## src/rtl/branch_resolve_unit.sv

```systemverilog
// ============================================================================
// branch_resolve_unit : compares two operands for a branch opcode, registers
// the decision and squashes younger instructions after a taken branch.
// Rev 1.0 - initial release
// ============================================================================
`default_nettype none

module branch_resolve_unit #(
   parameter int WIDTH        = 32,
   parameter int SIGNED_CMP   = 1,
   parameter int FLUSH_CYCLES = 2,
   parameter int CNT_W        = 16
) (
   input  logic             clk,
   input  logic             rst,
   input  logic             in_valid,
   output logic             in_ready,
   input  logic [WIDTH-1:0] op_a,
   input  logic [WIDTH-1:0] op_b,
   input  logic [5:0]       opcode,
   output logic             out_valid,
   output logic             taken,
   output logic             flush,
   output logic [CNT_W-1:0] cnt_branches,
   output logic [CNT_W-1:0] cnt_taken
);

   localparam logic [3:0] FLUSH_LAST = 4'(FLUSH_CYCLES - 1);

   typedef enum logic [0:0] {
      IDLE  = 1'b0,
      FLUSH = 1'b1
   } state_t;

   state_t             state, state_nxt;
   logic [3:0]         fcnt, fcnt_nxt;
   logic               accept;
   logic               is_branch;
   logic               cond;
   logic signed [WIDTH:0] a_ext, b_ext;

   // One extra bit lets a single signed compare serve both orderings.
   always_comb begin
      if (SIGNED_CMP != 0) begin
         a_ext = {op_a[WIDTH-1], op_a};
         b_ext = {op_b[WIDTH-1], op_b};
      end else begin
         a_ext = {1'b0, op_a};
         b_ext = {1'b0, op_b};
      end
   end

   always_comb begin
      is_branch = 1'b1;
      cond      = 1'b0;
      case (opcode)
         6'h08:   cond = (op_a == op_b);
         6'h09:   cond = (op_a != op_b);
         6'h0A:   cond = (a_ext >= b_ext);
         6'h0B:   cond = (a_ext >  b_ext);
         6'h0C:   cond = (a_ext <= b_ext);
         6'h0D:   cond = (a_ext <  b_ext);
         default: is_branch = 1'b0;
      endcase
   end

   assign accept = in_valid && in_ready;

   always_comb begin
      state_nxt = state;
      fcnt_nxt  = fcnt;
      in_ready  = 1'b0;
      flush     = 1'b0;
      case (state)
         IDLE: begin
            in_ready = 1'b1;
            if (accept && is_branch && cond) begin
               state_nxt = FLUSH;
               fcnt_nxt  = FLUSH_LAST;
            end
         end
         FLUSH: begin
            flush = 1'b1;
            if (fcnt == 4'd0) begin
               state_nxt = IDLE;
            end else begin
               fcnt_nxt = fcnt - 4'd1;
            end
         end
         default: state_nxt = IDLE;
      endcase
   end

   always_ff @(posedge clk or posedge rst) begin
      if (rst) begin
         state        <= IDLE;
         fcnt         <= 4'd0;
         out_valid    <= 1'b0;
         taken        <= 1'b0;
         cnt_branches <= '0;
         cnt_taken    <= '0;
      end else begin
         state     <= state_nxt;
         fcnt      <= fcnt_nxt;
         out_valid <= accept;
         if (accept) begin
            taken <= is_branch && cond;
            // Counters stick at all-ones rather than wrapping.
            if (is_branch && (cnt_branches != {CNT_W{1'b1}}))
               cnt_branches <= cnt_branches + CNT_W'(1);
            if (is_branch && cond && (cnt_taken != {CNT_W{1'b1}}))
               cnt_taken <= cnt_taken + CNT_W'(1);
         end
      end
   end

endmodule

`default_nettype wire

```

## config.mk

```make
export PLATFORM = ihp-sg13g2
export DESIGN_NAME = branch_resolve_unit
export DESIGN_NICKNAME = d
export VERILOG_FILES = /design/src/rtl/branch_resolve_unit.sv
export SDC_FILE = /design/constraint.sdc
export NUM_CORES = 1
export LEC_CHECK = 0
export ABC_AREA = 1
export BUFFER_PORTS_ARGS = -buffer_cell sg13g2_buf_2
export CAP_MARGIN = 0
export CORE_MARGIN = 18
export CORE_UTILIZATION = 25
export CTS_CLUSTER_DIAMETER = 150
export DETAILED_ROUTE_END_ITERATION = 12
export GPL_TIMING_DRIVEN = 0
export MAX_ROUTING_LAYER = Metal4
export PLACE_DENSITY = 0.56
export SLEW_MARGIN = 20
export SYNTH_ARGS = -nofsm -noshare
export SYNTH_HDL_FRONTEND = slang
export SYNTH_SLANG_ARGS = --single-unit
```

## constraint.sdc

```tcl
create_clock -name clk -period 1.68 [get_ports clk]
set_clock_uncertainty 0.1 [all_clocks]
set_input_delay 0.084 -clock clk [delete_from_list [all_inputs] [get_ports clk]]
set_output_delay 0.084 -clock clk [all_outputs]
set_load 0.02 [all_outputs]
```

# == Yosys cells after proc, flatten, opt, wreduce, memory -nomap -nowiden ==
# Index checks and enable logic that the tools add are counted.
# totals
register_bits,39
# classes
add_sub_neg,3
magnitude_cmp,4
n_eq_ne,12
mux,10
bitwise_logic,1
n_reduce_logical,11
# op_table
op,n
"equality test 6 x 4 -> 1 bit, second input constant",6
"adder 16 x 1 -> 16 bit, second input constant",2
equality test 32 bit,1
>= comparator 32 bit,1
greater-than comparator 32 bit,1
less-or-equal comparator 32 bit,1
less-than comparator 32 bit,1
"!= test 16 bit, second input constant",2
!= test 32 bit,1
2-to-1 mux 4 bit,2
case mux 4 bit (2 select lines),1
logical AND 1 bit,6
case mux 1 bit (6 select lines),1
AND reduction 2 bit,3
OR reduction 6 bit,1
2-to-1 mux 1 bit,5
zero test 4 bit,1
"!= test 2 bit, second input constant",2
"subtractor 4 x 1 -> 4 bit, second input constant",1
case mux 1 bit (2 select lines),1
NOT 1 bit,1

# == Logic depth before layout (Yosys ltp) ==
# Gate-level depths: netlist of the first run.
# logic_depth
ltp_word,7
depth_mapped,28
ltp_nobuf,27

# == Worst setup path before layout of the first run ==
# OpenSTA, ideal clock, no wires.
# synth_timing
kind,register to register
from,register cnt_taken[0]
to,register cnt_taken[0]
arrival_time_ns,1.651
slack_ns,-0.191
stages_incl_launch_ff,21
path_buffers,2
period_less_slack_ns,1.871
cell_sequence,dfrbpq_1 -> nand2_2 -> nor2b_2 -> nand2_2 -> nor2b_2 -> nand2_2 -> nor2b_2 -> nand2_2 -> nor2b_2 -> nand2_2 -> nor2b_2 -> nand2_2 -> nor2b_2 -> nand2_2 -> nor2b_2 -> nand2_2 -> nand3_1 -> buf_4 -> buf_16 -> nand2_2 -> nand2_1
# synth_via
elab_chain_len,3
word_cells_on_any_way,4
classes_between,add/sub: 1; eq/ne: 1; reduce/logical: 2
# synth_rtl
element,line,rtl
start: declaration,25,output logic [CNT_W-1:0] cnt_taken
start signal: assignment,112,cnt_taken <= cnt_taken + CNT_W'(1);
branches (longest 3 deep; another with adder 16 x 1 -> 16 bit),n/a,
# Parallel ways; which one is timed is not known.
# A chain may end at the register's enable or synchronous reset.

# == Worst setup path after layout of the first run ==
# layout_timing
from,register cnt_taken[0]
to,register cnt_taken[4]
# The elaborated chain is that of the path after synthesis.

==> flow_summary.toml, run 1 <==
[logic_synthesis]
muxShareOfSynthArea_pct = 0
ys_ff_latch = 39
seq_area_frac_synth_pct = 38.1
synth_warnings = 1
fraction_of_the_mapped_netlist_area_in_compound_gates_pct = 7.38
xor_and_xnor_fraction_of_the_mapped_netlist_area_pct = 8.98
mappedNetlistArea_mm2 = 0.00501
synthCells = 389
synth.distinct_cells = 26
postSynthNetCount = 462
synth_comb_area_leader = "simple AND/OR/NAND/NOR gates"
syn-mean-instance-area_um2 = 12.9
synthesized_area_fraction_occupied_by_and_or_nand_nor_cells_pct = 36.0

[worst_setup_path]
critPathMaxFanout = 8
r2r_end = "cnt_taken[4]"
path_class = "reg2reg"
r2r_slack_ns = -0.14
critPathLaunchType = "flop"
worst_r2r_startpoint = "cnt_taken[0]"
worstPathRequired_ns = 1.63
worstRegToRegCells = 21
critPathCaptureType = "flop"
worstPathArrival_ns = 1.78

[route]
metal3_length_um = 4880
routedLengthmetal2_um = 8620
metal4WireLength_um = 567
ant_nets = 0
detailedRoute.firstIterationViolations = 131
wl_um = 14100
top_layer_used = "Metal4"
drc = 0
dr.pass1.iters = 4
route.detailed.vias_per_inst = 5.18
post_drt_wl_per_cell_um = 22.0
route.vias.total = 3307

[clock_network]
tritoncts_num_sinks = 39
clock-root-buffer = "sg13g2_buf_8"
clkTransAtPathRegs_ns = 0.03
cts_buffer_depth = 2
cts_buffers = 9
worstSkewPairLatency_ns = 0.17
clock_tree.htree_level_count = 3
ctsHoldBuffers = 0
cts_tree = "built"

[layout]
utilization_pct = 38.6
area_growth_pct = 52.1
diodes = 0
fin_nets = 708
post_route_cells_drive_above_1_share_pct = 36.6
filler_cell_count = 1321

[sta]
setup_violations = 34
slew_headroom_pct = 89.8
hold_viol_final = 0
fin_hold_ws_ns = 0.154
post-route-worst-setup-slack_ns = -0.143
drv_fanout = 0
worst_slew_pin_slew_ns = 0.256
rsz0062_at_grt = "true"
timing.final.max_slew_violations = 0
max_freq_ghz = 0.549
final.period_utilization_pct = 109
period_minus_slack_ns = 1.82

[global_route]
antenna_found_initial = 0
grt_pass1_wl_um = 22100
grt_start_max_net_pins = 9
grt_remaining_overflow = 0
first_global_vias = 3356
grt_use_total_pct = 8.50

[flow_run]
cap_violations = 0

[die]
die_height_um = 178
die_width_um = 178
num_ports = 109
core_area_mm2 = 0.0197
rows = 37
tap_cells = 0
initial_utilization_pct = 25.4
fp.dieArea_mm2 = 0.0315

[power]
static-leakage-power_uw = 0.794
cell_area_power_density_mw_per_mm2 = 400
worst_voltage_drop_across_the_vdd_grid_v = 0.00751

[run_status]
result_of_the_run = "complete, but fails checks"
failing_checks = "negative setup slack"

[placement]
port_buffers = 108
final_gp_congestion = 0.619
pre_cts_slack_ns = -0.622
dp_hpwl_um = 9960

[hold_path]
timing.hold.worst.class = "in2async"
[layer usage]
layer   track usage, %  up-vias
Metal5               -        -
Metal4           0.187        0
Metal1               -     1769
Metal3            7.93      107
Metal2            17.5     1431
[per-stage QoR]
step | area, um2 | std cells | setup TNS [ns] | power [uW]
6_report | 7620 | 639 | -3.37 | 3050
5_1_grt | 7620 | 639 | -7.89 | 3200
4_1_cts | 7460 | 637 | -1.75 | 3020
3_5_place_dp | 6130 | 508 | -10.86 | 2200
3_3_place_gp | 6050 | 497 | -6.99 | 2170
2_1_floorplan | 5070 | 389 | -1.59 | 1930
[flip-flops by register name, summed over array words and instances, names as in the netlist]
| name | count |
|---|---|
| cnt_branches | 16 |
| taken | 1 |
| fcnt | 4 |
| cnt_taken | 16 |
| state | 1 |
| out_valid | 1 |
[synth_stat cells (all sizes together)]
cell / number / area share, %
nor2b: 13 / 2.9
and3: 1 / 0.25
inv: 70 / 7.7
nand2b: 7 / 1.3
a22oi: 14 / 3.0
dfrbpq: 39 / 38
or3: 1 / 0.25
a21oi: 10 / 1.8
xnor2: 22 / 6.4
nand3: 16 / 2.9
o21ai: 14 / 2.5
nand4: 19 / 4.1
nor3: 13 / 2.5
buf: 6 / 1.8
nor4: 4 / 0.87
nand2: 98 / 16
nor2: 31 / 4.6
and2: 2 / 0.36
xor2: 9 / 2.6
[report_power, final]
| part | switching [uW] | internal [uW] | total [uW] |
|---|---|---|---|
| sequential | 76.8 | 1440 | 1520 |
| combinational | 459 | 376 | 835 |
| clock | 265 | 429 | 695 |
[how the worst max path moves through the flow]
stage | start | end | slack (ns) | cells past startpoint
floorplan | cnt_taken[0] | cnt_taken[3] | -0.12 | 20
global placement | op_b[3] | cnt_taken[3] | -0.29 | 29
detailed placement | op_b[14] | cnt_taken[4] | -0.62 | 26
CTS | cnt_taken[0] | cnt_taken[3] | -0.09 | 21
global route | cnt_taken[0] | cnt_taken[3] | -0.25 | 21
finish | cnt_taken[0] | cnt_taken[4] | -0.14 | 21
[critical path, stage by stage, from the launching register on]
cell	delay, ns
sg13g2_dfrbpq_2	0.19
sg13g2_nand2_2	0.07
sg13g2_nor2b_2	0.07
sg13g2_nand2_2	0.07
sg13g2_nor2b_2	0.08
sg13g2_nand2_2	0.07
sg13g2_nor2b_2	0.07
sg13g2_nand2_2	0.06
sg13g2_nor2b_2	0.07
sg13g2_nand2_2	0.07
sg13g2_nor2b_2	0.07
sg13g2_nand2_2	0.07
sg13g2_nor2b_2	0.08
sg13g2_nand2_2	0.06
sg13g2_nor2b_2	0.07
sg13g2_nand2_2	0.06
sg13g2_nand3_1	0.05
sg13g2_buf_4	0.11
sg13g2_buf_16	0.07
sg13g2_buf_16	0.07
sg13g2_nand2_2	0.04
sg13g2_nand2_2	0.03
[repair_timing]
| action | in CTS | in global routing |
|---|---|---|
| setup buffers | 116 | 14 |
| endpoints found under the setup margin | 36 | 38 |
| gates resized for setup | 44 | 33 |
| endpoints found under the hold margin | 0 | 0 |
| pin swaps | 26 | 24 |
[kinds of logic after synthesis]
logic type / after synthesis
compound gates: 38
flops: 39
xor+xnor: 31
buf+inv: 76
simple gates: 205
[placed cells by master (no fill, tap or decap), types with 16 or more instances in the layout]
| cell type | n |
|---|---|
| sg13g2_buf_1 | 122 |
| sg13g2_buf_2 | 112 |
| sg13g2_inv_1 | 57 |
| sg13g2_nand2_2 | 53 |
| sg13g2_nand2_1 | 45 |
| sg13g2_dfrbpq_1 | 33 |
| sg13g2_xnor2_1 | 22 |
| sg13g2_nor2_1 | 19 |
| sg13g2_nand4_1 | 19 |
| sg13g2_nand3_1 | 16 |
| sg13g2_buf_8 | 16 |
[cell type report]
cell class | instances | area, um2 | area share, %
Clock buffer | 14 | 249 | 3.26
Inverter | 70 | 432 | 5.67
Multi-Input combinational cell | 274 | 2820 | 37.0
Buffer | 6 | 92.5 | 1.21
Sequential cell | 39 | 1920 | 25.2
Timing Repair Buffer | 235 | 2100 | 27.6
Clock inverter | 1 | 5.44 | 0.0714
(Power assumes the default switching activity.)
==> inputs of run 2 (changes only) <==
--- a/config.mk
+++ b/config.mk
@@ -5,16 +5,14 @@
 export SDC_FILE = /design/constraint.sdc
 export NUM_CORES = 1
 export LEC_CHECK = 0
-export ABC_AREA = 1
 export BUFFER_PORTS_ARGS = -buffer_cell sg13g2_buf_2
-export CAP_MARGIN = 0
 export CORE_MARGIN = 18
 export CORE_UTILIZATION = 25
 export CTS_CLUSTER_DIAMETER = 150
 export DETAILED_ROUTE_END_ITERATION = 12
 export GPL_TIMING_DRIVEN = 0
 export MAX_ROUTING_LAYER = Metal4
-export PLACE_DENSITY = 0.56
+export PLACE_DENSITY = 0.57
 export SLEW_MARGIN = 20
 export SYNTH_ARGS = -nofsm -noshare
 export SYNTH_HDL_FRONTEND = slang
==> run 2 against run 1 <==
Effect of this change: the run still ends with negative setup slack unresolved; cell area decreased by 18%; first-iteration DRC count decreased by 31%; worst hold slack got worse by 0.012 ns; register-to-register slack improved by 0.10 ns; die area decreased by 7.3%; sequential power decreased by 5%; critical path depth decreased by 7; sequential cell count unchanged; setup slack improved by 0.075 ns.
==> flow_summary.toml, run 2 <==
[worst_setup_path]
cpMostUsedCell = "sg13g2_a221oi_1"
critPathMaxFanout = 8
r2r_slack_ns = -0.04
r2r_end = "cnt_taken[0]"
path_cells = "buf_16 -> nand2b_2 -> a221oi_1 -> buf_2 -> nor4_2 -> or4_1 -> a21o_1 -> a221oi_1 -> a221oi_1 -> a21oi_2 -> buf_8 -> buf_16 -> nand3_1 -> xnor2_1"
timing.critical_path.slowest_stage_cell = "sg13g2_or4_1"
critPathCaptureType = "flop"
critPathLaunchType = "input pin"
worst_r2r_startpoint = "cnt_taken[2]"
path_class = "in2reg"
worstRegToRegCells = 12
worstPathArrival_ns = 1.77
worst_path_largest_cell_delay_ns = 0.22
worstPathRequired_ns = 1.70

[route]
route.detailed.vias_per_inst = 5.43
drc = 0
ant_nets = 0
post_drt_wl_per_cell_um = 24.5
dr.pass1.iters = 4
metal3_length_um = 4620
routedLengthmetal2_um = 6310
detailedRoute.firstIterationViolations = 91
wl_um = 11000
metal4WireLength_um = 87
route.vias.total = 2443

[logic_synthesis]
postSynthNetCount = 369
synthCells = 296
post-synth-top-count-cell = "sg13g2_dfrbpq_1"
yosys_top_cell_by_area = "sg13g2_dfrbpq_1"
synth_top_cells_by_area = "sg13g2_dfrbpq_1 (42%), sg13g2_xnor2_1 (11%), sg13g2_xor2_1 (5.1%)"
mappedNetlistArea_mm2 = 0.00456
seq_area_frac_synth_pct = 41.9
synth_warnings = 1
ys_ff_latch = 39
ys.flop_type = "sg13g2_dfrbpq_1"
syn-mean-instance-area_um2 = 15.4
synth.distinct_cells = 26
synth.top_cells.by_count = "sg13g2_dfrbpq_1 (39), sg13g2_xnor2_1 (34), sg13g2_nand2_1 (24)"
portion_of_synthesized_cell_area_occupied_by_the_leading_cell_type_pct = 41.9

[sta]
fin_hold_ws_ns = 0.142
setup_total_negative_slack_ns = -0.560
slew_headroom_pct = 89.2
post-route-worst-setup-slack_ns = -0.0682
drv_fanout = 0
rsz0062_at_grt = "true"
worst_slew_pin_slew_ns = 0.270
period_minus_slack_ns = 1.75
max_freq_ghz = 0.572
hold_viol_final = 0
final.period_utilization_pct = 104
setup_violations = 16
timing.final.max_slew_violations = 0

[hold_path]
hold_depth = 4
timing.hold.worst.start = "opcode[2]"
hold-path-endpoint = "cnt_branches[14]"
timing.hold.worst.class = "in2reg"

[layout]
area_growth_pct = 37.8
diodes = 0
utilization_pct = 35.3
finalInstanceArea_mm2 = 0.00628
most_frequent_standard_cell_in_the_layout_excluding_fill_and_tap_cells = "sg13g2_buf_2"
biggestRegsByFlops = "cnt_branches x16, cnt_taken x16, fcnt x4"
layout.cells.most_common_list = "sg13g2_buf_2 (109), sg13g2_dfrbpq_1 (35), sg13g2_xnor2_1 (34), sg13g2_buf_1 (25), sg13g2_nor2b_1 (23)"
fin_nets = 518
post_route_cells_drive_above_1_share_pct = 33.8

[clock_network]
cts_buffer_depth = 2
cts_buffers = 9
worstSkewPairLatency_ns = 0.23
tritoncts_num_sinks = 39
cts_tree = "built"
clkTransAtPathRegs_ns = 0.04
clock-root-buffer = "sg13g2_buf_4"
clock_tree.htree_level_count = 3

[power]
static-leakage-power_uw = 0.746
worst_voltage_drop_across_the_vdd_grid_v = 0.00194
design_power_total_uw = 2300
cell_area_power_density_mw_per_mm2 = 366

[run_status]
failing_checks = "negative setup slack"
result_of_the_run = "complete, but fails checks"

[global_route]
grt_pass1_wl_um = 16800
first_global_vias = 2568
grt_use_total_pct = 7.15
grt_use_metal4_pct = 0
grt_start_max_net_pins = 9
grt_remaining_overflow = 0
antenna_found_initial = 0
most_heavily_used_metal_layer_in_global_routing = "Metal2"
groute.layer.metal2.usage_pct = 13.2
metal3_usage_pct = 8.01

[die]
die_height_um = 171
tap_cells = 0
core_area_mm2 = 0.0178
die_width_um = 171
num_ports = 109
initial_utilization_pct = 25.6
rows = 35
fp.dieArea_mm2 = 0.0292

[placement]
final_gp_congestion = 0.659
dp_hpwl_um = 9050
place_area_mm2 = 0.00560
port_buffers = 108

[flow_run]
cap_violations = 0
-- run 2: cell count changes after synthesis, moves of 12 or more --
cell	change
sg13g2_inv_1	-50
sg13g2_a22oi_1	-13
sg13g2_nand2_2	-24
sg13g2_nand2_1	-50
sg13g2_xnor2_1	+12
sg13g2_nor2b_1	+18
sg13g2_nand2b_1	+13
sg13g2_nor2_1	-14
-- run 2: cell families (layout without fill, tap and decap cells) --
kind of cell | Yosys count | in the layout | synth area share (%)
AND/OR/NAND/NOR | 147 | 147 | 29.6
XOR/XNOR | 50 | 50 | 15.9
AO/OA/AOI/OAI | 39 | 39 | 9.52
flip-flops | 39 | 39 | 41.9
buffers and inverters | 21 | 175 | 3.03
-- run 2: repair_timing --
action / in CTS / in global routing
pin swaps: 22 / 7
hold buffers: 2 / 0
setup buffers: 15 / 7
hold endpoints to repair: 2 / 0
resized for setup: 22 / 13
setup endpoints to repair: 30 / 28
-- run 2: critical path, delay by kind of cell --
kind                      cells  cell delay, ns
buffers and inverters         4            0.37
AOI/OAI and AO/OA             5            0.78
and+or+nand+nor               4            0.43
xor gates and xnor gates      1            0.10
-- run 2: power breakdown --
part	total, uW	internal, uW	switching (uW)
logic	405	213	192
clock network	457	238	218
registers	1440	1380	58.1
total	2300	1830	469
-- run 2: final cells by class --
type                       count  area, um2
clock buffer                  15        174
buffer                         2       30.8
timing repair buffer         139       1440
sequential                    39       1920
clock inverter                 1       5.44
fill                        1199      11500
multi-input combinational    236       2620
inverter                      18       98.0
-- run 2: how the worst max path moves through the flow --
| stage | from | to | cells past startpoint | slack [ns] |
|---|---|---|---|---|
| floorplan | cnt_taken[0] | cnt_taken[10] | 11 | 0.004 |
| global placement | op_a[0] | cnt_taken[7] | 12 | -0.37 |
| detailed placement | op_a[0] | cnt_taken[10] | 13 | -0.59 |
| CTS | op_a[0] | cnt_taken[11] | 12 | -0.09 |
| global route | op_a[0] | cnt_taken[5] | 13 | -0.21 |
| finish | op_a[0] | cnt_taken[10] | 14 | -0.07 |
-- run 2: per-stage QoR --
step,instances,worst slack (ns)
global placement,404,-0.372
global route,450,-0.206
CTS,444,-0.0896
finish,450,-0.0682
detailed placement,412,-0.593
floorplan,296,0.00410
-- run 2: routing by layer --
layer   up-vias  part of all wire (%)
Metal1     1357                     -
Metal2     1068                    57
Metal3       18                    42
Metal4        0                  0.79
Metal5        -                     0
==> inputs of run 3 (changes only) <==
==> constraint.sdc (replaced) <==
create_clock -name clk -period 1.68 [get_ports clk]
set_clock_uncertainty 0.1 [all_clocks]
set_input_delay 0.168 -clock clk [delete_from_list [all_inputs] [get_ports clk]]
set_output_delay 0.168 -clock clk [all_outputs]
set_load 0.02 [all_outputs]
==> run 3 against run 2 <==
Effect of this change: the flow still finishes with violations (negative setup slack); worst hold slack worse by 0.10 ns; clock-buffer cell count unchanged; largest power group unchanged; critical path type unchanged; first-iteration DRC count up 4.4%; critical endpoint unchanged; core utilization down 1.0 points; largest cell class unchanged.
==> flow_summary.toml, run 3 (synthesis results as in run 2) <==
[sta]
max_freq_ghz = 0.540
setup_total_negative_slack_ns = -2.24
slew_headroom_pct = 89.3
period_minus_slack_ns = 1.85
post-route-worst-setup-slack_ns = -0.173
rsz0062_at_grt = "true"
drv_fanout = 0
timing.final.max_slew_violations = 0
worst_slew_pin_slew_ns = 0.269
hold_viol_final = 0
setup_violations = 22
fin_hold_ws_ns = 0.0420
final.period_utilization_pct = 110

[layout]
fin_nets = 512
filler_cell_count = 1201
most_frequent_standard_cell_in_the_layout_excluding_fill_and_tap_cells = "sg13g2_buf_2"
area_growth_pct = 33.9
post_route_cells_drive_above_1_share_pct = 32.7
sequential_cell_area_mm2 = 0.00192
layout.cells.most_common_list = "sg13g2_buf_2 (109), sg13g2_xnor2_1 (34), sg13g2_dfrbpq_1 (34), sg13g2_buf_1 (25), sg13g2_nor2b_1 (22)"
diodes = 0
biggestRegsByFlops = "cnt_branches x16, cnt_taken x16, fcnt x4"
multi_input_comb_area_mm2 = 0.00258

[die]
initial_utilization_pct = 25.6
die_width_um = 171
num_ports = 109
tap_cells = 0
die_height_um = 171
rows = 35
core_area_mm2 = 0.0178
fp.dieArea_mm2 = 0.0292

[run_status]
result_of_the_run = "complete, but fails checks"
failing_checks = "negative setup slack"

[route]
route.detailed.vias_per_inst = 5.44
dr.pass1.iters = 4
route.vias.total = 2414
ant_nets = 0
drc = 0
post_drt_wl_per_cell_um = 24.1
detailedRoute.firstIterationViolations = 95
wl_um = 10700

[global_route]
grt_pass1_wl_um = 16200
groute.layer.metal2.usage_pct = 13.2
grt_use_metal4_pct = 0
grt_use_total_pct = 6.83
most_heavily_used_metal_layer_in_global_routing = "Metal2"
grt_remaining_overflow = 0
metal3_usage_pct = 7.17
grt_start_max_net_pins = 9
antenna_found_initial = 0
first_global_vias = 2501

[clock_network]
tritoncts_num_sinks = 39
cts_tree = "built"
cts_buffers = 9
clock_tree.htree_level_count = 3
clkTransAtPathRegs_ns = 0.04
cts_buffer_depth = 2
worstSkewPairLatency_ns = 0.23
ctsHoldBuffers = 0
clock-root-buffer = "sg13g2_buf_4"

[worst_setup_path]
worstPathRequired_ns = 1.69
path_class = "in2reg"
critPathMaxFanout = 8
critPathLaunchType = "input pin"
worstPathArrival_ns = 1.86
critPathCaptureType = "flop"

[power]
cell_area_power_density_mw_per_mm2 = 374
worst_voltage_drop_across_the_vdd_grid_v = 0.00376
static-leakage-power_uw = 0.756

[placement]
dp_hpwl_um = 8800
pre_cts_slack_ns = -0.630
final_gp_congestion = 0.705
port_buffers = 108

[flow_run]
cap_violations = 0

[hold_path]
timing.hold.worst.class = "in2reg"
-- run 3: cell types whose count changed in the layout (fill, tap and decap cells not counted), moves of 2 or more --
cell / delta
sg13g2_nor3_1: +2
sg13g2_nor4_2: -2
sg13g2_nand2b_1: +2
sg13g2_nor4_1: +2
sg13g2_dlygate4sd3_1: -2
sg13g2_buf_8: -2
sg13g2_nand2b_2: -2
sg13g2_nor3_2: -2
-- run 3: report_power, final --
| group | internal, uW | switching (uW) |
|---|---|---|
| logic | 199 | 188 |
| clock network | 238 | 220 |
| registers | 1380 | 59.1 |
-- run 3: worst max-delay path, cell delays in order --
cell and delay (ns):
sg13g2_buf_16 0.06, sg13g2_nand2b_1 0.09, sg13g2_a221oi_1 0.20, sg13g2_nor4_1 0.09
sg13g2_or4_1 0.21, sg13g2_a21o_1 0.13, sg13g2_a221oi_1 0.20, sg13g2_a221oi_1 0.17
sg13g2_a21oi_2 0.15, sg13g2_buf_8 0.11, sg13g2_buf_16 0.07, sg13g2_nand3_1 0.11
sg13g2_xnor2_1 0.11
-- run 3: what timing repair did --
item                                    4_1_cts  5_1_grt
pin swaps                                    19       11
gates resized for setup                      18        9
endpoints found under the setup margin       31       32
hold endpoints to repair                      0        0
setup buffers                                14        4
gates cloned                                  0        0
-- run 3: area by class of cell --
| class | count | share of cell area (%) |
|---|---|---|
| Clock inverter | 1 | 0.0892 |
| Buffer | 1 | 0.387 |
| Inverter | 18 | 1.61 |
| Clock buffer | 15 | 2.85 |
| Multi-Input combinational cell | 236 | 42.3 |
| Sequential cell | 39 | 31.5 |
| Timing Repair Buffer | 134 | 21.3 |
-- run 3: per-stage QoR --
stage	cells	util (%)	area, um2	power (uW)
after global routing	444	34.3	6100	2390
after floorplan	296	-	4590	1650
after CTS	441	34.0	6040	2300
after detailed placement	412	31.7	5630	1830
final	444	34.3	6100	2280
after global placement	404	31.3	5570	1820
-- run 3: layer usage --
metal   vias to the layer above  share of wire [%]  wire, um
Metal1                     1342                  -         -
Metal2                     1044                 59      6340
Metal3                       28                 40      4240
Metal4                        0                1.4       145
Metal5                        -                  0         0
-- run 3: worst paths after layout --
| check | cells past startpoint | endpoint | start | slack (ns) |
|---|---|---|---|---|
| max in group asynchronous | 5 | out_valid | rst | 0.72 |
| max | 13 | cnt_taken[10] | op_a[0] | -0.17 |
| min reg2reg | 1 | cnt_taken[1] | cnt_taken[1] | 0.19 |
| min in group asynchronous | 3 | cnt_taken[7] | rst | 0.23 |
| min | 2 | out_valid | in_valid | 0.04 |
| max reg2reg | 12 | cnt_taken[10] | cnt_taken[0] | -0.10 |
